<file path="config.mk">
export PLATFORM = ihp-sg13g2
export DESIGN_NAME = serial_tx_uart
export DESIGN_NICKNAME = d
export VERILOG_FILES = /design/src/rtl/serial_tx_uart_pkg.sv /design/src/rtl/serial_tx_uart_byte_fifo.sv /design/src/rtl/serial_tx_uart.sv
export SDC_FILE = /design/constraint.sdc
export NUM_CORES = 1
export LEC_CHECK = 0
export BUFFER_PORTS_ARGS = -buffer_cell sg13g2_buf_1
export CAP_MARGIN = 0
export CORE_ASPECT_RATIO = 1.75
export CORE_UTILIZATION = 45
export CTS_BUF_LIST = sg13g2_buf_4 sg13g2_buf_8 sg13g2_buf_16
export CTS_CLUSTER_DIAMETER = 100
export CTS_CLUSTER_SIZE = 7
export DETAILED_ROUTE_END_ITERATION = 8
export MAX_ROUTING_LAYER = Metal4
export PLACE_DENSITY_LB_ADDON = 0.12
export SETUP_SLACK_MARGIN = 0.3
export SYNTH_ARGS = -nofsm -noshare
export SYNTH_HDL_FRONTEND = slang
export SYNTH_HIERARCHICAL = 1
export SYNTH_SLANG_ARGS = --single-unit
</file>
<file path="constraint.sdc">
create_clock -name clock -period 2.6 [get_ports clock]
set_input_delay 0.52 -clock clock [delete_from_list [all_inputs] [get_ports clock]]
set_output_delay 0.52 -clock clock [all_outputs]
set_load 0.005 [all_outputs]
</file>
<file path="src/rtl/serial_tx_uart_pkg.sv">
// Shared definitions for the serial transmit back end: FSM encodings, frame width
// and the default baud divisor for a 50 MHz clock at 115200 baud.
package serial_tx_uart_pkg;

    localparam int UART_DATA_BITS       = 8;
    localparam int DEFAULT_CLKS_PER_BIT = 434;

    typedef enum logic [1:0] {
        S_IDLE  = 2'd0,
        S_START = 2'd1,
        S_DATA  = 2'd2,
        S_STOP  = 2'd3
    } tx_state_e;

endpackage

</file>
<file path="src/rtl/serial_tx_uart_byte_fifo.sv">
// Circular byte FIFO with a combinational head. Full/empty come from the registered
// count, so a push while full is dropped even if a pop happens on the same edge.
module byte_fifo #(
    parameter int AW = 4,
    parameter int W  = 8
) (
    input  logic          clock,
    input  logic          reset,
    input  logic          push,
    input  logic          pop,
    input  logic [W-1:0]  din,
    output logic [W-1:0]  dout,
    output logic [AW:0]   count,
    output logic          full,
    output logic          empty
);

    localparam logic [AW:0] DEPTH = (AW+1)'(2**AW);

    logic [W-1:0]  mem [2**AW];
    logic [AW-1:0] wr_ptr;
    logic [AW-1:0] rd_ptr;
    logic          push_ok;
    logic          pop_ok;

    assign full    = (count == DEPTH);
    assign empty   = (count == '0);
    assign push_ok = push && !full;
    assign pop_ok  = pop && !empty;
    assign dout    = mem[rd_ptr];

    always_ff @(posedge clock or posedge reset) begin
        if (reset) begin
            wr_ptr <= '0;
            rd_ptr <= '0;
            count  <= '0;
        end else begin
            if (push_ok) wr_ptr <= wr_ptr + 1'b1;
            if (pop_ok)  rd_ptr <= rd_ptr + 1'b1;
            case ({push_ok, pop_ok})
                2'b10:   count <= count + 1'b1;
                2'b01:   count <= count - 1'b1;
                default: count <= count;
            endcase
        end
    end

    // Storage needs no reset: the pointers alone define which entries are valid.
    always_ff @(posedge clock) begin
        if (push_ok) mem[wr_ptr] <= din;
    end

endmodule

</file>
<file path="src/rtl/serial_tx_uart.sv">
// 8N1 UART transmitter fed by a byte FIFO. Handshake: a byte is accepted on any rising
// edge with wr_en_in=1 while ready_out=1; writes while full are dropped and flagged.
module serial_tx_uart
    import serial_tx_uart_pkg::*;
#(
    parameter int CLKS_PER_BIT = DEFAULT_CLKS_PER_BIT,
    parameter int FIFO_AW      = 4
) (
    input  logic               clock,
    input  logic               reset,
    input  logic [7:0]         wr_data_in,
    input  logic               wr_en_in,
    output logic               ready_out,
    output logic               tx_out,
    output logic               busy_out,
    output logic [FIFO_AW:0]   fifo_count_out,
    output logic               overflow_out,
    output tx_state_e          state_out
);

    localparam logic [15:0] BAUD_LAST = 16'(CLKS_PER_BIT - 1);
    localparam logic [2:0]  BIT_LAST  = 3'(UART_DATA_BITS - 1);

    tx_state_e   state, state_n;
    logic [15:0] baud_cnt, baud_n;
    logic [2:0]  bit_idx, bit_n;
    logic [7:0]  shift_reg, shift_n;
    logic        tx_reg, tx_n;
    logic        overflow;
    logic        baud_done;
    logic        fifo_pop;
    logic [7:0]  fifo_dout;
    logic        fifo_full;
    logic        fifo_empty;

    byte_fifo #(.AW(FIFO_AW), .W(8)) u_fifo (
        .clock (clock),
        .reset (reset),
        .push  (wr_en_in),
        .pop   (fifo_pop),
        .din   (wr_data_in),
        .dout  (fifo_dout),
        .count (fifo_count_out),
        .full  (fifo_full),
        .empty (fifo_empty)
    );

    assign baud_done    = (baud_cnt == BAUD_LAST);
    assign ready_out    = !fifo_full;
    assign tx_out       = tx_reg;
    assign busy_out     = (state != S_IDLE);
    assign overflow_out = overflow;
    assign state_out    = state;

    always_ff @(posedge clock or posedge reset) begin
        if (reset) begin
            state     <= S_IDLE;
            baud_cnt  <= '0;
            bit_idx   <= '0;
            shift_reg <= '0;
            tx_reg    <= 1'b1;
        end else begin
            state     <= state_n;
            baud_cnt  <= baud_n;
            bit_idx   <= bit_n;
            shift_reg <= shift_n;
            tx_reg    <= tx_n;
        end
    end

    always_comb begin
        state_n  = state;
        baud_n   = baud_cnt;
        bit_n    = bit_idx;
        shift_n  = shift_reg;
        tx_n     = tx_reg;
        fifo_pop = 1'b0;
        case (state)
            S_IDLE: begin
                tx_n = 1'b1;
                if (!fifo_empty) begin
                    fifo_pop = 1'b1;
                    shift_n  = fifo_dout;
                    baud_n   = '0;
                    tx_n     = 1'b0;
                    state_n  = S_START;
                end
            end
            S_START: begin
                if (baud_done) begin
                    baud_n  = '0;
                    tx_n    = shift_reg[0];
                    bit_n   = '0;
                    state_n = S_DATA;
                end else begin
                    baud_n = baud_cnt + 1'b1;
                end
            end
            S_DATA: begin
                if (baud_done) begin
                    baud_n = '0;
                    if (bit_idx == BIT_LAST) begin
                        tx_n    = 1'b1;
                        state_n = S_STOP;
                    end else begin
                        // Next line level is the bit that becomes shift[0] after this shift.
                        shift_n = shift_reg >> 1;
                        tx_n    = shift_reg[1];
                        bit_n   = bit_idx + 1'b1;
                    end
                end else begin
                    baud_n = baud_cnt + 1'b1;
                end
            end
            S_STOP: begin
                if (baud_done) begin
                    baud_n  = '0;
                    state_n = S_IDLE;
                end else begin
                    baud_n = baud_cnt + 1'b1;
                end
            end
            default: state_n = S_IDLE;
        endcase
    end

    always_ff @(posedge clock or posedge reset) begin
        if (reset)                      overflow <= 1'b0;
        else if (wr_en_in && fifo_full) overflow <= 1'b1;
    end

endmodule
</file>
==> results of run 1 <==
## routing by layer
layer / vias up / GRT usage [%] / share of wire (%)
Metal1: 2748 / - / -
Metal2: 2455 / 21.2 / 62
Metal3: 130 / 9.53 / 36
Metal4: 0 / 0.0357 / 2.2
Metal5: - / - / 0
## critical path: stages, from the launching register on
cell,delay (ns)
sg13g2_dfrbpq_1,0.22
sg13g2_or4_1,0.26
sg13g2_o21ai_1,0.47
sg13g2_buf_1,0.28
sg13g2_or3_2,0.16
sg13g2_buf_1,0.25
sg13g2_mux2_1,0.22
## power groups by stage
stage / registers [mW] / clock network [mW] / logic, mW
after CTS: 5.32 / 2.74 / 1.45
after detailed placement: 5.36 / 0 / 1.44
after global placement: 5.31 / 0 / 1.41
after floorplan: 5.19 / 0 / 1.34
after global routing: 5.40 / 2.86 / 1.57
final: 5.31 / 2.71 / 1.44
## synthesized netlist by cell type (3+ instances only)
library cell and count:
sg13g2_dfrbpq_1 172, sg13g2_mux2_1 149, sg13g2_mux4_1 30, sg13g2_o21ai_1 30, sg13g2_nand2_1 23, sg13g2_buf_8 21
sg13g2_nor2_1 21, sg13g2_inv_1 16, sg13g2_nand3_1 16, sg13g2_a22oi_1 15, sg13g2_buf_4 11, sg13g2_a21oi_1 10
sg13g2_buf_1 10, sg13g2_nand2b_1 10, sg13g2_a21o_1 8, sg13g2_and2_1 8, sg13g2_buf_2 8, sg13g2_dlygate4sd2_1 8
sg13g2_nor2b_1 8, sg13g2_nor3_1 8, sg13g2_or3_2 8, sg13g2_xnor2_1 7, sg13g2_and3_1 6, sg13g2_nor4_2 6
sg13g2_xor2_1 5, sg13g2_nand4_1 4, sg13g2_nor4_1 4, sg13g2_and4_1 3, sg13g2_buf_16 3
## final timing paths
path / from / to
worst max register to register: u_fifo/count[2] / u_fifo/mem[7][6]
min in group asynchronous: reset / u_fifo/count[0]
max in group asynchronous: reset / bit_idx[1]
worst min register to register: overflow_out / overflow_out
worst max-delay path: u_fifo/count[2] / u_fifo/mem[7][6]
worst min-delay path: overflow_out / overflow_out
## cell families (layout without fill, tap and decap cells)
logic type      after synthesis  after routing  synth area share, %
compound gates               66             66                 4.29
buf+inv                      77            152                 7.30
xor+xnor                     12             12                 1.12
simple gates                133            133                 8.54
mux                         180            180                 24.8
flops                       172            172                 54.0
other cells                   1            128               0.0465
## cell type report
class	instances	area [um^2]
Fill cell	1815	16300
Sequential cell	172	8430
Multi-Input combinational cell	391	6050
Clock buffer	49	1500
Tie cell	128	929
Timing Repair Buffer	75	546
Inverter	16	87.1
Clock inverter	12	65.3
## metrics by stage
step	setup WS (ns)	cell area, um^2	power, mW	instances	hold slack (ns)
2_1_floorplan	1.03	16500	6.53	768	0.273
3_3_place_gp	0.624	16000	6.73	782	0.274
3_5_place_dp	0.628	16000	6.80	782	0.274
4_1_cts	0.620	17600	9.52	843	0.281
5_1_grt	0.437	17600	9.83	843	0.299
6_report	0.604	17600	9.47	843	0.279
==> results, run 1 <==
- The via count of the first global-routing pass is between 5,000 and 6,000.
- The max-cap violation count is 0.
- Data on the critical path is required at its endpoint by 2.85 ns.
- The analysis attributes to net switching a power of ~1.8 mW.
- The region available for standard cell placement spans about 34,000 um^2.
- The Metal2 wire length is between 15,000 and 20,000 um.
- The number of cell rows is 64.
- Of the cells placed in the final design, the portion with a size suffix greater than 1 is approximately 8%.
- The flow inserted 0 tap cells.
- Along the worst path, the maximum fanout reaches 8.
- The internal portion of total power is 7.66 mW.
- Cells fill approximately 52% of the core in the end.
- Based on the critical path, the design can be clocked at up to approximately 500 MHz.
- The detail route stage leaves a number of antenna-violating nets equal to 0.
- The area share of the largest cell type after synthesis is a little over half.
- In this run the cell area of the synthesized design comes to between 15,000 and 20,000 um^2.
- After clock tree synthesis, the setup repair step added 0 buffers.
- After the last flow step, the layout net total stands at approximately 840.
- Pin placement for this block handled 22 I/O pins.
- For this run, the total global-route usage over all layers was measured as 10.2%.
- The total Metal3 wirelength after detailed routing is between 9000 and 10,000 um.
- The flip-flop count of the largest register after layout is 128.
- The worst setup path is launched from a flop.
- In the routed layout, each cell is associated on average with a via count of 6.33.
- In the layout the commonest cells are sg13g2_dfrbpq_1, sg13g2_mux2_1, sg13g2_tiehi.
- The Yosys step of the flow raised 4 warnings.
- The number of levels in the clock H-tree is 5.
- The max-fanout violation count is 1.
- During placement, the flow inserted port buffers numbering 21.
- The worst slew margin relative to its limit is 75.0%.
- The horizontal die dimension is around 180 um.
- The hold violation count in the final report is 0.
- The part of the Yosys area used for sequential elements is 54.0%.
- For the final database, setup skew stands at 0.00764 ns.
- The checks that failed: max-fanout violations.
- The number of instances in the synthesized netlist is ~640.
- The number of storage elements in the synthesis netlist is 172.
- The clock transition at the register clock pins on the worst setup and hold paths after CTS is 0.03 ns.
- The number of DRC markers in iteration 0 is between 200 and 300.
- The placed wire-length estimate is roughly 20,000 um.
- The initial antenna violation count was 0.
- Synthesis instantiated 39 different standard cells from the library.
- Power spread over the standard cell area amounts to roughly 540 nW/um^2.
- The routed wirelength normalized by instance count is roughly 32 um.
- The clock period minus final worst setup slack is between 1.5 and 2 ns.
- The post-cts repair resize count is 0.
- Setup violations remaining at the end of the flow were counted as 0.
- The top flip-flop cell by instance count after synthesis is sg13g2_dfrbpq_1.
- The post-synthesis cell type with the largest combined area is sg13g2_dfrbpq_1.
- The die is 281 um tall.
- The count of clock tree sinks is approximately 170.
- The proportion of total power due to net switching is 19.1%.
- Across all register-to-register paths, the minimum setup slack is ~0.60 ns.
- Entering global routing, the biggest net connects 17 pins.
- The static leakage is about 1100 nW.
- Across the VDD grid, the largest voltage drop is 6.39 mV.
- The number of max-slew violations in the final report is 0.
- The detailed-routing iteration count for the pre-antenna-repair pass is 4.
- By area the synthesized netlist is led by sg13g2_dfrbpq_1, sg13g2_mux2_1, sg13g2_mux4_1.
- The initial core utilization is between 40% and 50%.
- The maximum number of buffers from clock root to sink is 3.
- The CTS tree is built.
- The final wirelength is about 27,000 um.
- Each instance of the synthesized netlist takes up on average roughly 24 um^2.
- The detailed-route DRC error count is 0.
- Buffers inserted during clock tree synthesis total 49.
- At the pin with the least slew margin, the transition time is 0.627 ns.
- The worst register-to-register path has a depth of 6.
- In the finished design, the share of the clock period the worst path needs comes to 76.8%.
- In this run, the combinational gates consume 15.2% of the power.
- The tightest min-delay check is of the flop to flop type.
- The instance count along the most critical hold path is 1.
- Clock latency on the worst-skew pair, taken at its later pin, is 0.37 ns.
- The overflow left after global routing is 0.
- The die covers between 40,000 and 50,000 um^2.
- Compared with the post-synthesis result, the final layout area differs by 12.7%.
- The Metal4 wirelength from detailed routing is ~600 um.
- Routability-driven placement finished with a final weighted congestion of between 0.5 and 0.6.
- The run finished, with violations left.
- The worst setup path is captured at a flop.
- The summed negative setup slack over all endpoints is 0 ns.
- The commonest non-fill, non-tap cell in the layout is sg13g2_dfrbpq_1.
- The setup path with the least slack is of type flop to flop.
- Setup repair after global routing left no endpoint under its margin.
- The number of antenna diodes in the final layout is 0.
- Data on the critical path arrives at its endpoint at 2.25 ns.
- CTS placed an instance of sg13g2_buf_8 at the clock tree root.
- The share of total power in the clock network is 28.6%.
- The count of hold-fix buffers inserted at cts is 0.
- The first global-routing pass estimated roughly 41,000 um of wire.
- Summing over every cut layer, the via total after detailed routing is ~5,300.
- The portion of total power attributed to sequential cells is between 50 and 60%.
(Power assumes the default switching activity.)
==> inputs of run 2 (changes only) <==
ABC_AREA = 1   (was not set)
clock period = 1.7 ns   (was 2.6 ns; I/O delays follow)
==> run 2 against run 1 <==
Compared with the run above: the flow still finishes with violations (max-fanout violations); critical path depth stayed put; clock-buffer cell count stayed put; sequential share of layout area is 1.7 points lower; global-route usage is 2.0 points higher; setup slack worse by 0.26 ns; sequential cell count stayed put; register-to-register slack worse by 0.24 ns; core utilization is 4.0 points higher; critical path type is now flop to output port.
==> results, run 2 <==
- The commonest cells after synthesis are sg13g2_nand2_1, sg13g2_dfrbpq_1, sg13g2_o21ai_1.
- For this run the aggregate overflow at the end of global routing stands at 0.
- The number of DRC markers in iteration 0 is between 400 and 500.
- The layout overhead on the synthesized area is 22.1%.
- Clock tree synthesis found a total of 172 sinks.
- The via count of the first global-routing pass is around 7,100.
- Ranked by total cell area, the synthesized netlist is headed by sg13g2_dfrbpq_1, sg13g2_o21ai_1, sg13g2_nand2_1.
- Setup violations remaining at the end of the flow were counted as 0.
- 0 antenna diodes ended up in the layout.
- In this run, the clock network consumes between 20% and 30% of the power.
- Detailed placement finished with a half-perimeter wire length of ~23,000 um.
- In the final layout, the share of cells above drive strength 1 is approximately an eighth.
- The global-route Metal3 utilization is 11.2%.
- After detailed routing, the average wire length per cell comes to about 25 um.
- The portion of total power attributed to sequential cells is 56.2%.
- The max-fanout violation count came to 1.
- Counting distinct cell types in the post-synthesis netlist gives 28.
- The standard cell with the maximum stage delay on the critical path is sg13g2_dfrbpq_2.
- The core area is 32,700 um^2.
- Synthesis produced a netlist whose cell count is around 940.
- Fill cells in the final layout number around 1,900.
- The initial antenna violation count came to 0.
- The number of max-slew violations in the final report was 0.
- Across the run, the number of max-cap violations was 0.
- The total power divided by cell area is roughly 800 nW/um^2.
- From bottom edge to top edge, the die measures around 280 um.
- Sequential cells were found to cover a little under three fifths of the synthesized design area.
- Setup total negative slack on the finished layout was measured at 0 ns.
- Among all flip-flop cells after synthesis, the most frequent one is sg13g2_dfrbpq_1.
- The clock transition at the register clock pins on the worst setup and hold paths after CTS is approximately 0.030 ns.
- The maximum number of buffers from clock root to sink is 3.
- The synthesized cell area is roughly 15,000 um^2.
- The static leakage is ~1000 nW.
- The clock network latency to the later pin of the worst-skew pair is around 0.37 ns.
- Summing over every cut layer, the via total after detailed routing is 7,126.
- The mean cell area of the mapped netlist is 16.0 um^2.
- The area share of the largest cell type after synthesis is 56.3%.
- The hold violation count in the final report is 0.
- The worst slew margin relative to its limit is around 89%.
- Entering global routing, the biggest net connects 17 pins.
- The worst setup path is of the flop to output port kind.
- In this run the power spent charging and discharging nets is a little over 3 mW.
- The area of the die is 47,700 um^2.
- The first global-routing pass estimated approximately 48,000 um of wire.
- The total global-route track usage is 12.2%.
- The detailed-routing iteration count for the pre-antenna-repair pass is 4.
- The proportion of total power due to net switching is a little over a fifth.
- The highest fanout seen on the critical path is 3.
- The most prevalent standard cell on the critical path is sg13g2_inv_1.
- The final clock skew is between 0.008 and 0.009 ns.
- Clock tree synthesis inserted a total of 49 buffers.
- The clock period minus final worst setup slack is 1.36 ns.
- The clock tree root buffer cell is sg13g2_buf_8.
- The multi-input combinational cells in the finished layout cover a total of between 5000 and 6000 um^2.
- The final wirelength is around 31,000 um.
- Once the floorplan was initialized, standard cells occupied between 40% and 50% of the core.
- The transition time at the pin with the least slew margin is 0.280 ns.
- The number of well-tap cells placed is 0.
- The depth of the worst register-to-register path is 15.
- Of all cell types, the one taking the most synthesized area is sg13g2_dfrbpq_1.
- For this run, design rule violations remaining after detail routing come to 0.
- The commonest non-fill, non-tap cell in the layout is sg13g2_nand2_1.
- The final layout contains between 1,000 and 1,500 nets.
- The top cell types in the final layout, fill and taps aside, are sg13g2_nand2_1, sg13g2_o21ai_1, sg13g2_dfrbpq_1.
- The checks that failed: max-fanout violations.
- The floorplan has between 60 and 70 rows.
- Setup repair after global routing could not meet its margin everywhere.
- The path category of the worst min-delay check is primary input to flop.
- At the worst endpoint, the arrival time is about 1.0 ns.
- The number of storage elements in the synthesis netlist is between 150 and 200.
- STA classifies the critical path startpoint as a flop.
- The yosys synthesis warning count is 4.
- The instance count along the most critical hold path is 3.
- The flip-flop count of the largest register after layout is around 130.
- At the end of routability-driven placement, the weighted congestion stood at approximately 0.59.
- The maximum achievable frequency is 736 MHz.
- The number of antenna-violating nets in the routed design is 0.
- The maximum resistive drop on vdd is about 13 mV.
- The most common cell in the synthesized netlist is sg13g2_nand2_1.
- The clock tree synthesis step divided the H-tree into 5 levels.
- The Metal2 track demand over resource in global routing is between 20 and 30%.
- The critical path goes through nor2_2 -> buf_1 -> nand3_1 -> inv_1 -> inv_1 -> buf_2.
- The number of top-level design ports is 22.
- The run finished, with violations left.
- Of the total power, combinational logic draws about 15%.
- In this run the horizontal extent of the chip is ~170 um.
- The CTS tree is built.
- Cell internal power was estimated by the tool at between 10 and 15 mW.
- Dividing the detail-routed via count by the number of cells gives slightly below 6.
- At the worst endpoint, the required time is around 1.4 ns.
- The number of port buffers is 21.
- The most crowded layer after global routing is Metal2.
- For this run, the slowest stage of the critical path takes around 0.19 ns.
- The worst setup path is captured at an output port.
- The Metal4 capacity usage during global routing is less than 1%.
- After layout, the design draws a total of between 10 and 15 mW.
- In the finished design, the share of the clock period the worst path needs comes to about four fifths.
- The area taken by flip-flops and latches is 8440 um^2.
-- run 2: changes by cell type after synthesis, moves of 30 or more --
cell / change
sg13g2_a21oi_1: +39
sg13g2_inv_1: +48
sg13g2_mux2_1: -149
sg13g2_mux4_1: -30
sg13g2_nand2_1: +160
sg13g2_nand2b_1: +37
sg13g2_nand3_1: +36
sg13g2_o21ai_1: +139
-- run 2: what timing repair did --
action / in CTS / in global routing
endpoints found under the hold margin: 0 / 0
pin swaps: 3 / 10
hold buffers: 0 / 0
setup endpoints to repair: 33 / 48
setup buffers: 5 / 16
gates resized for setup: 5 / 38
-- run 2: area by class of cell --
type	instances	share of cell area [%]
Timing Repair Buffer	143	6.51
Clock buffer	49	8.23
Sequential cell	172	46.2
Multi-Input combinational cell	646	31.5
Inverter	69	2.13
Clock inverter	12	0.358
Tie cell	128	5.09
-- run 2: cell families after synthesis --
logic type / count (synthesis) / synth area share, %
AO/OA/AOI/OAI: 251 / 16.0
XOR/XNOR: 7 / 0.679
buffers and inverters: 117 / 5.40
flip-flops: 172 / 56.3
other: 1 / 0.0485
AND/OR/NAND/NOR: 388 / 21.5
-- run 2: metrics by stage --
stage	worst slack, ns	std cells	instance area, um^2	hold slack [ns]	util (%)
global placement	0.256	1137	16400	0.272	50.1
CTS	0.303	1203	18000	0.130	55.1
detailed placement	0.230	1137	16400	0.276	50.1
finish	0.342	1219	18300	0.143	55.9
global route	0.230	1219	18300	0.116	55.9
floorplan	0.319	1063	15900	0.261	-
-- run 2: worst paths after layout --
check,slack (ns),startpoint,to
worst min register to register,0.28,overflow_out,overflow_out
min in group asynchronous,0.34,reset,u_fifo/count[2]
worst max register to register,0.36,u_fifo/count[2],u_fifo/count[3]
max in group asynchronous,1.03,reset,baud_cnt[8]
worst max-delay path,0.34,u_fifo/count[2],ready_out
worst min-delay path,0.14,wr_data_in[6],u_fifo/mem[13][6]
-- run 2: per-layer routing --
metal,wire length (um),share of wire [%]
Metal2,18200,59
Metal3,11200,36
Metal4,1370,4.4
Metal5,0,0
-- run 2: critical path, delay by kind of cell, from the launching register on --
kind	cells	cell delay, ns
flip-flops	1	0.19
buffers and inverters	4	0.26
AND/OR/NAND/NOR	2	0.19
-- run 2: power by group through the flow --
stage	clock network [mW]	registers [mW]	logic (mW)
floorplan	0	7.88	1.54
global placement	0	8.07	1.93
detailed placement	0	8.08	1.97
CTS	4.22	8.04	2.01
global route	4.41	8.13	2.37
finish	4.18	8.03	2.08
==> inputs of run 3 (changes only) <==
clock period = 1.3 ns   (was 1.7 ns; I/O delays follow)
==> run 3 against run 2 <==
Compared with the run above: the flow finishes with violations (max-fanout violations, negative setup slack); clock skew increased by 0.0039 ns; via count increased by 8.3%; sequential cell count unchanged; total power increased by 37%; core utilization increased by 11 points; sequential power increased by 32%; final cell count increased by 11%; largest power group unchanged; highest routed layer unchanged.
==> results, run 3 (same netlist as run 2, synthesis figures left out) <==
- The worst endpoint required time is approximately 1.6 ns.
- For this run, the slowest stage of the critical path takes around 0.20 ns.
- The combinational share of power is 18.1%.
- 0 antenna diodes ended up in the layout.
- The portion of total power attributed to sequential cells is 53.9%.
- The max-fanout violation count is 1.
- Summing all flip-flop and latch instances after layout gives 8460 um^2.
- In the layout the commonest cells are sg13g2_o21ai_1, sg13g2_dfrbpq_1, sg13g2_tiehi.
- TritonCTS built the clock tree.
- The routed wirelength normalized by instance count is between 20 and 30 um.
- The instance count along the most critical hold path is 3.
- Compared with the post-synthesis result, the final layout area differs by 45.3%.
- After detailed routing, the wire length on Metal2 is approximately 20,000 um.
- Entering global routing, the biggest net connects 17 pins.
- The via count of the first global-routing pass is about 7,600.
- During tapcell insertion the tool placed 0 well taps.
- The startpoint of the most critical register-to-register path is baud_cnt[0].
- The detailed-route via count is around 7,700.
- Counting stages on the worst path, the most repeated cell is sg13g2_buf_1.
- The flip-flop count of the largest register after layout is between 100 and 150.
- The count of filler cells inserted in the layout is 1,591.
- The clock net in this run drives a total of 172 sinks.
- The initial core utilization is a little under half.
- In this run the standard cell core region covers approximately 33,000 um^2.
- The run finished, with violations left.
- The start-to-end type of the worst setup path is flop to flop.
- STA puts the critical path data arrival time at 1.58 ns.
- The path category of the worst min-delay check is primary input to flop.
- The net switching power figure is 4.32 mW.
- The number of cells on the worst reg-to-reg path is 14.
- The number of max-slew violations in the final report came to 0.
- The detailed-routing iteration count for the pre-antenna-repair pass is 5.
- For the pin with the worst max-slew slack, the measured transition is roughly 0.33 ns.
- The category of the worst setup path capture point is a flop.
- The average vias per placed instance is 5.70.
- The proportion of total power due to net switching is a little over a fifth.
- Once placement completed, the tool counted placed cells totaling 1,184.
- Buffers placed on the I/O ports in this run total 21.
- At the placement stage, the worst setup path has a slack of just over 0.03 ns.
- The maximum number of buffers from clock root to sink is 3.
- The clock network latency to the later pin of the worst-skew pair is ~0.38 ns.
- The standard cell with the maximum stage delay on the critical path is sg13g2_dfrbpq_2.
- The signal on the critical path passes through nand2_2 -> buf_1 -> buf_1 -> buf_1 -> buf_1 -> buf_1 -> buf_1 -> buf_1 -> buf_2 -> buf_1 -> nand2b_2 -> nor2_2 -> buf_1 -> a21oi_2.
- The final instance count without filler cells is ~1,400.
- The floorplan step defined a die boundary enclosing 47,700 um^2.
- The startpoint type of the worst setup path is a flop.
- The first global-routing pass estimated approximately 51,000 um of wire.
- For this run, design rule violations remaining after detail routing come to 0.
- The initial antenna violation count is 0.
- The die is between 200 and 300 um tall.
- Summed over all cells, the static leakage comes to 869 nW.
- Wire segments on Metal3 add up to ~12,000 um in the final route.
- The internal portion of the total power is around 15 mW.
- The commonest non-fill, non-tap cell in the layout is sg13g2_o21ai_1.
- The clock period minus final worst setup slack is about 1.3 ns.
- The number of antenna-violating nets in the routed design is 0.
- The end point of the most critical hold path is u_fifo/mem[13][6].
- The total global-route track usage is a little over an eighth.
- After clock tree synthesis, the clock-pin slew on the worst setup and hold paths is about 0.030 ns.
- For flop-to-flop paths, the worst setup slack is -0.02 ns.
- The worst-case IR drop observed on VDD is roughly 17 mV.
- The number of DRC markers in iteration 0 is between 400 and 500.
- The final wirelength is about 34,000 um.
- The congestion estimate from routability-driven global placement came to 0.568.
- The final critical path takes up 102% of the cycle.
- The overflow left after global routing is 0.
- The post-layout utilization of the core is between 60% and 70%.
- The number of top-level design ports is 22.
- The final layout net count is approximately 1,400.
- The checks that failed: max-fanout violations, negative setup slack.
- The share of total power in the clock network is 28.0%.
- The final setup violation count is 3.
- The maximum achievable frequency is 757 MHz.
- TritonCTS created between 40 and 50 clock buffers.
- The final clock skew is approximately 0.013 ns.
- The routed design uses roughly 2300 um of Metal4 wire.
- Measured against its own limit, the worst slew margin works out to between 80% and 90%.
- Setup repair after global routing could not meet its margin everywhere.
- The hold violation count in the final report was 0.
- Of all nets on the critical path, the largest fanout is 3.
- The number of levels in the clock H-tree is 5.
- The startpoint of the most critical hold path is wr_data_in[6].
- Row generation in the floorplan step produced 63 rows.
- Power spread over the standard cell area amounts to 904 nW/um^2.
- The fraction of layout cells with a size suffix above 1 is ~29%.
- The placed wire-length estimate is approximately 24,000 um.
- The summed negative setup slack over all endpoints is -0.0396 ns.
- The multi-input logic area is roughly 6200 um^2.
- After layout, the worst setup slack is -0.0208 ns.
- The max-cap violation count is 0.
- The horizontal die dimension is between 150 and 200 um.
- The terminus of the critical flop-to-flop path is baud_cnt[2].
- CTS placed an instance of sg13g2_buf_8 at the clock tree root.
-- run 3: cell count changes in the layout (fill, tap and decap cells not counted), moves of 20 or more --
cell	change
sg13g2_buf_8	+76
sg13g2_nand2_1	-58
sg13g2_nand2_2	+58
sg13g2_a21oi_1	-23
sg13g2_a21oi_2	+23
sg13g2_buf_1	+20
-- run 3: worst max-delay path, delay by kind of cell, from the launching register on --
family | cells | cell delay (ns)
AOI/OAI and AO/OA | 1 | 0.03
buffers and inverters | 10 | 0.71
DFF | 1 | 0.20
and+or+nand+nor | 3 | 0.25
-- run 3: how the worst max path moves through the flow --
| stage | cells after the start | endpoint | start |
|---|---|---|---|
| floorplan | 13 | u_fifo/count[3] | state_out[0] |
| global placement | 10 | shift_reg[4] | u_fifo/rd_ptr[0] |
| detailed placement | 13 | u_fifo/count[4] | u_fifo/count[1] |
| CTS | 13 | u_fifo/count[4] | u_fifo/count[2] |
| global route | 14 | baud_cnt[2] | baud_cnt[0] |
| finish | 14 | baud_cnt[2] | baud_cnt[0] |
-- run 3: through the flow --
step	instance area, um^2	hold WS, ns	total power [mW]
floorplan	16200	0.261	12.4
global placement	17500	0.274	13.4
detailed placement	17500	0.277	13.4
CTS	20600	0.0185	19.3
global route	21700	0.0252	20.5
finish	21700	0.0608	19.6
-- run 3: final cells by class --
type	instances	area share [%]
Clock inverter	14	0.351
Inverter	69	2.17
Tie cell	128	4.27
Multi-Input combinational cell	646	28.5
Timing Repair Buffer	275	18.9
Sequential cell	172	38.9
Clock buffer	49	6.92
-- run 3: timing repair --
item                                    4_1_cts  5_1_grt
pin swaps                                    56       57
gates resized for setup                     181      114
setup buffers                                65       41
hold buffers                                  0        0
endpoints found under the setup margin      171      176
-- run 3: per-layer routing --
metal   global-route usage, %  share of wire (%)  vias up
Metal1                      -                  -     3975
Metal2                   26.9                 58     3495
Metal3                   12.4                 36      244
Metal4                  0.587                6.6        0
Metal5                      -                  0        -
-- run 3: power by group through the flow --
stage / logic (mW) / clock network [mW] / registers (mW)
after global placement: 2.80 / 0 / 10.6
after detailed placement: 2.86 / 0 / 10.6
after floorplan: 2.07 / 0 / 10.3
final: 3.56 / 5.49 / 10.6
after global routing: 3.97 / 5.78 / 10.7
after CTS: 3.24 / 5.52 / 10.5
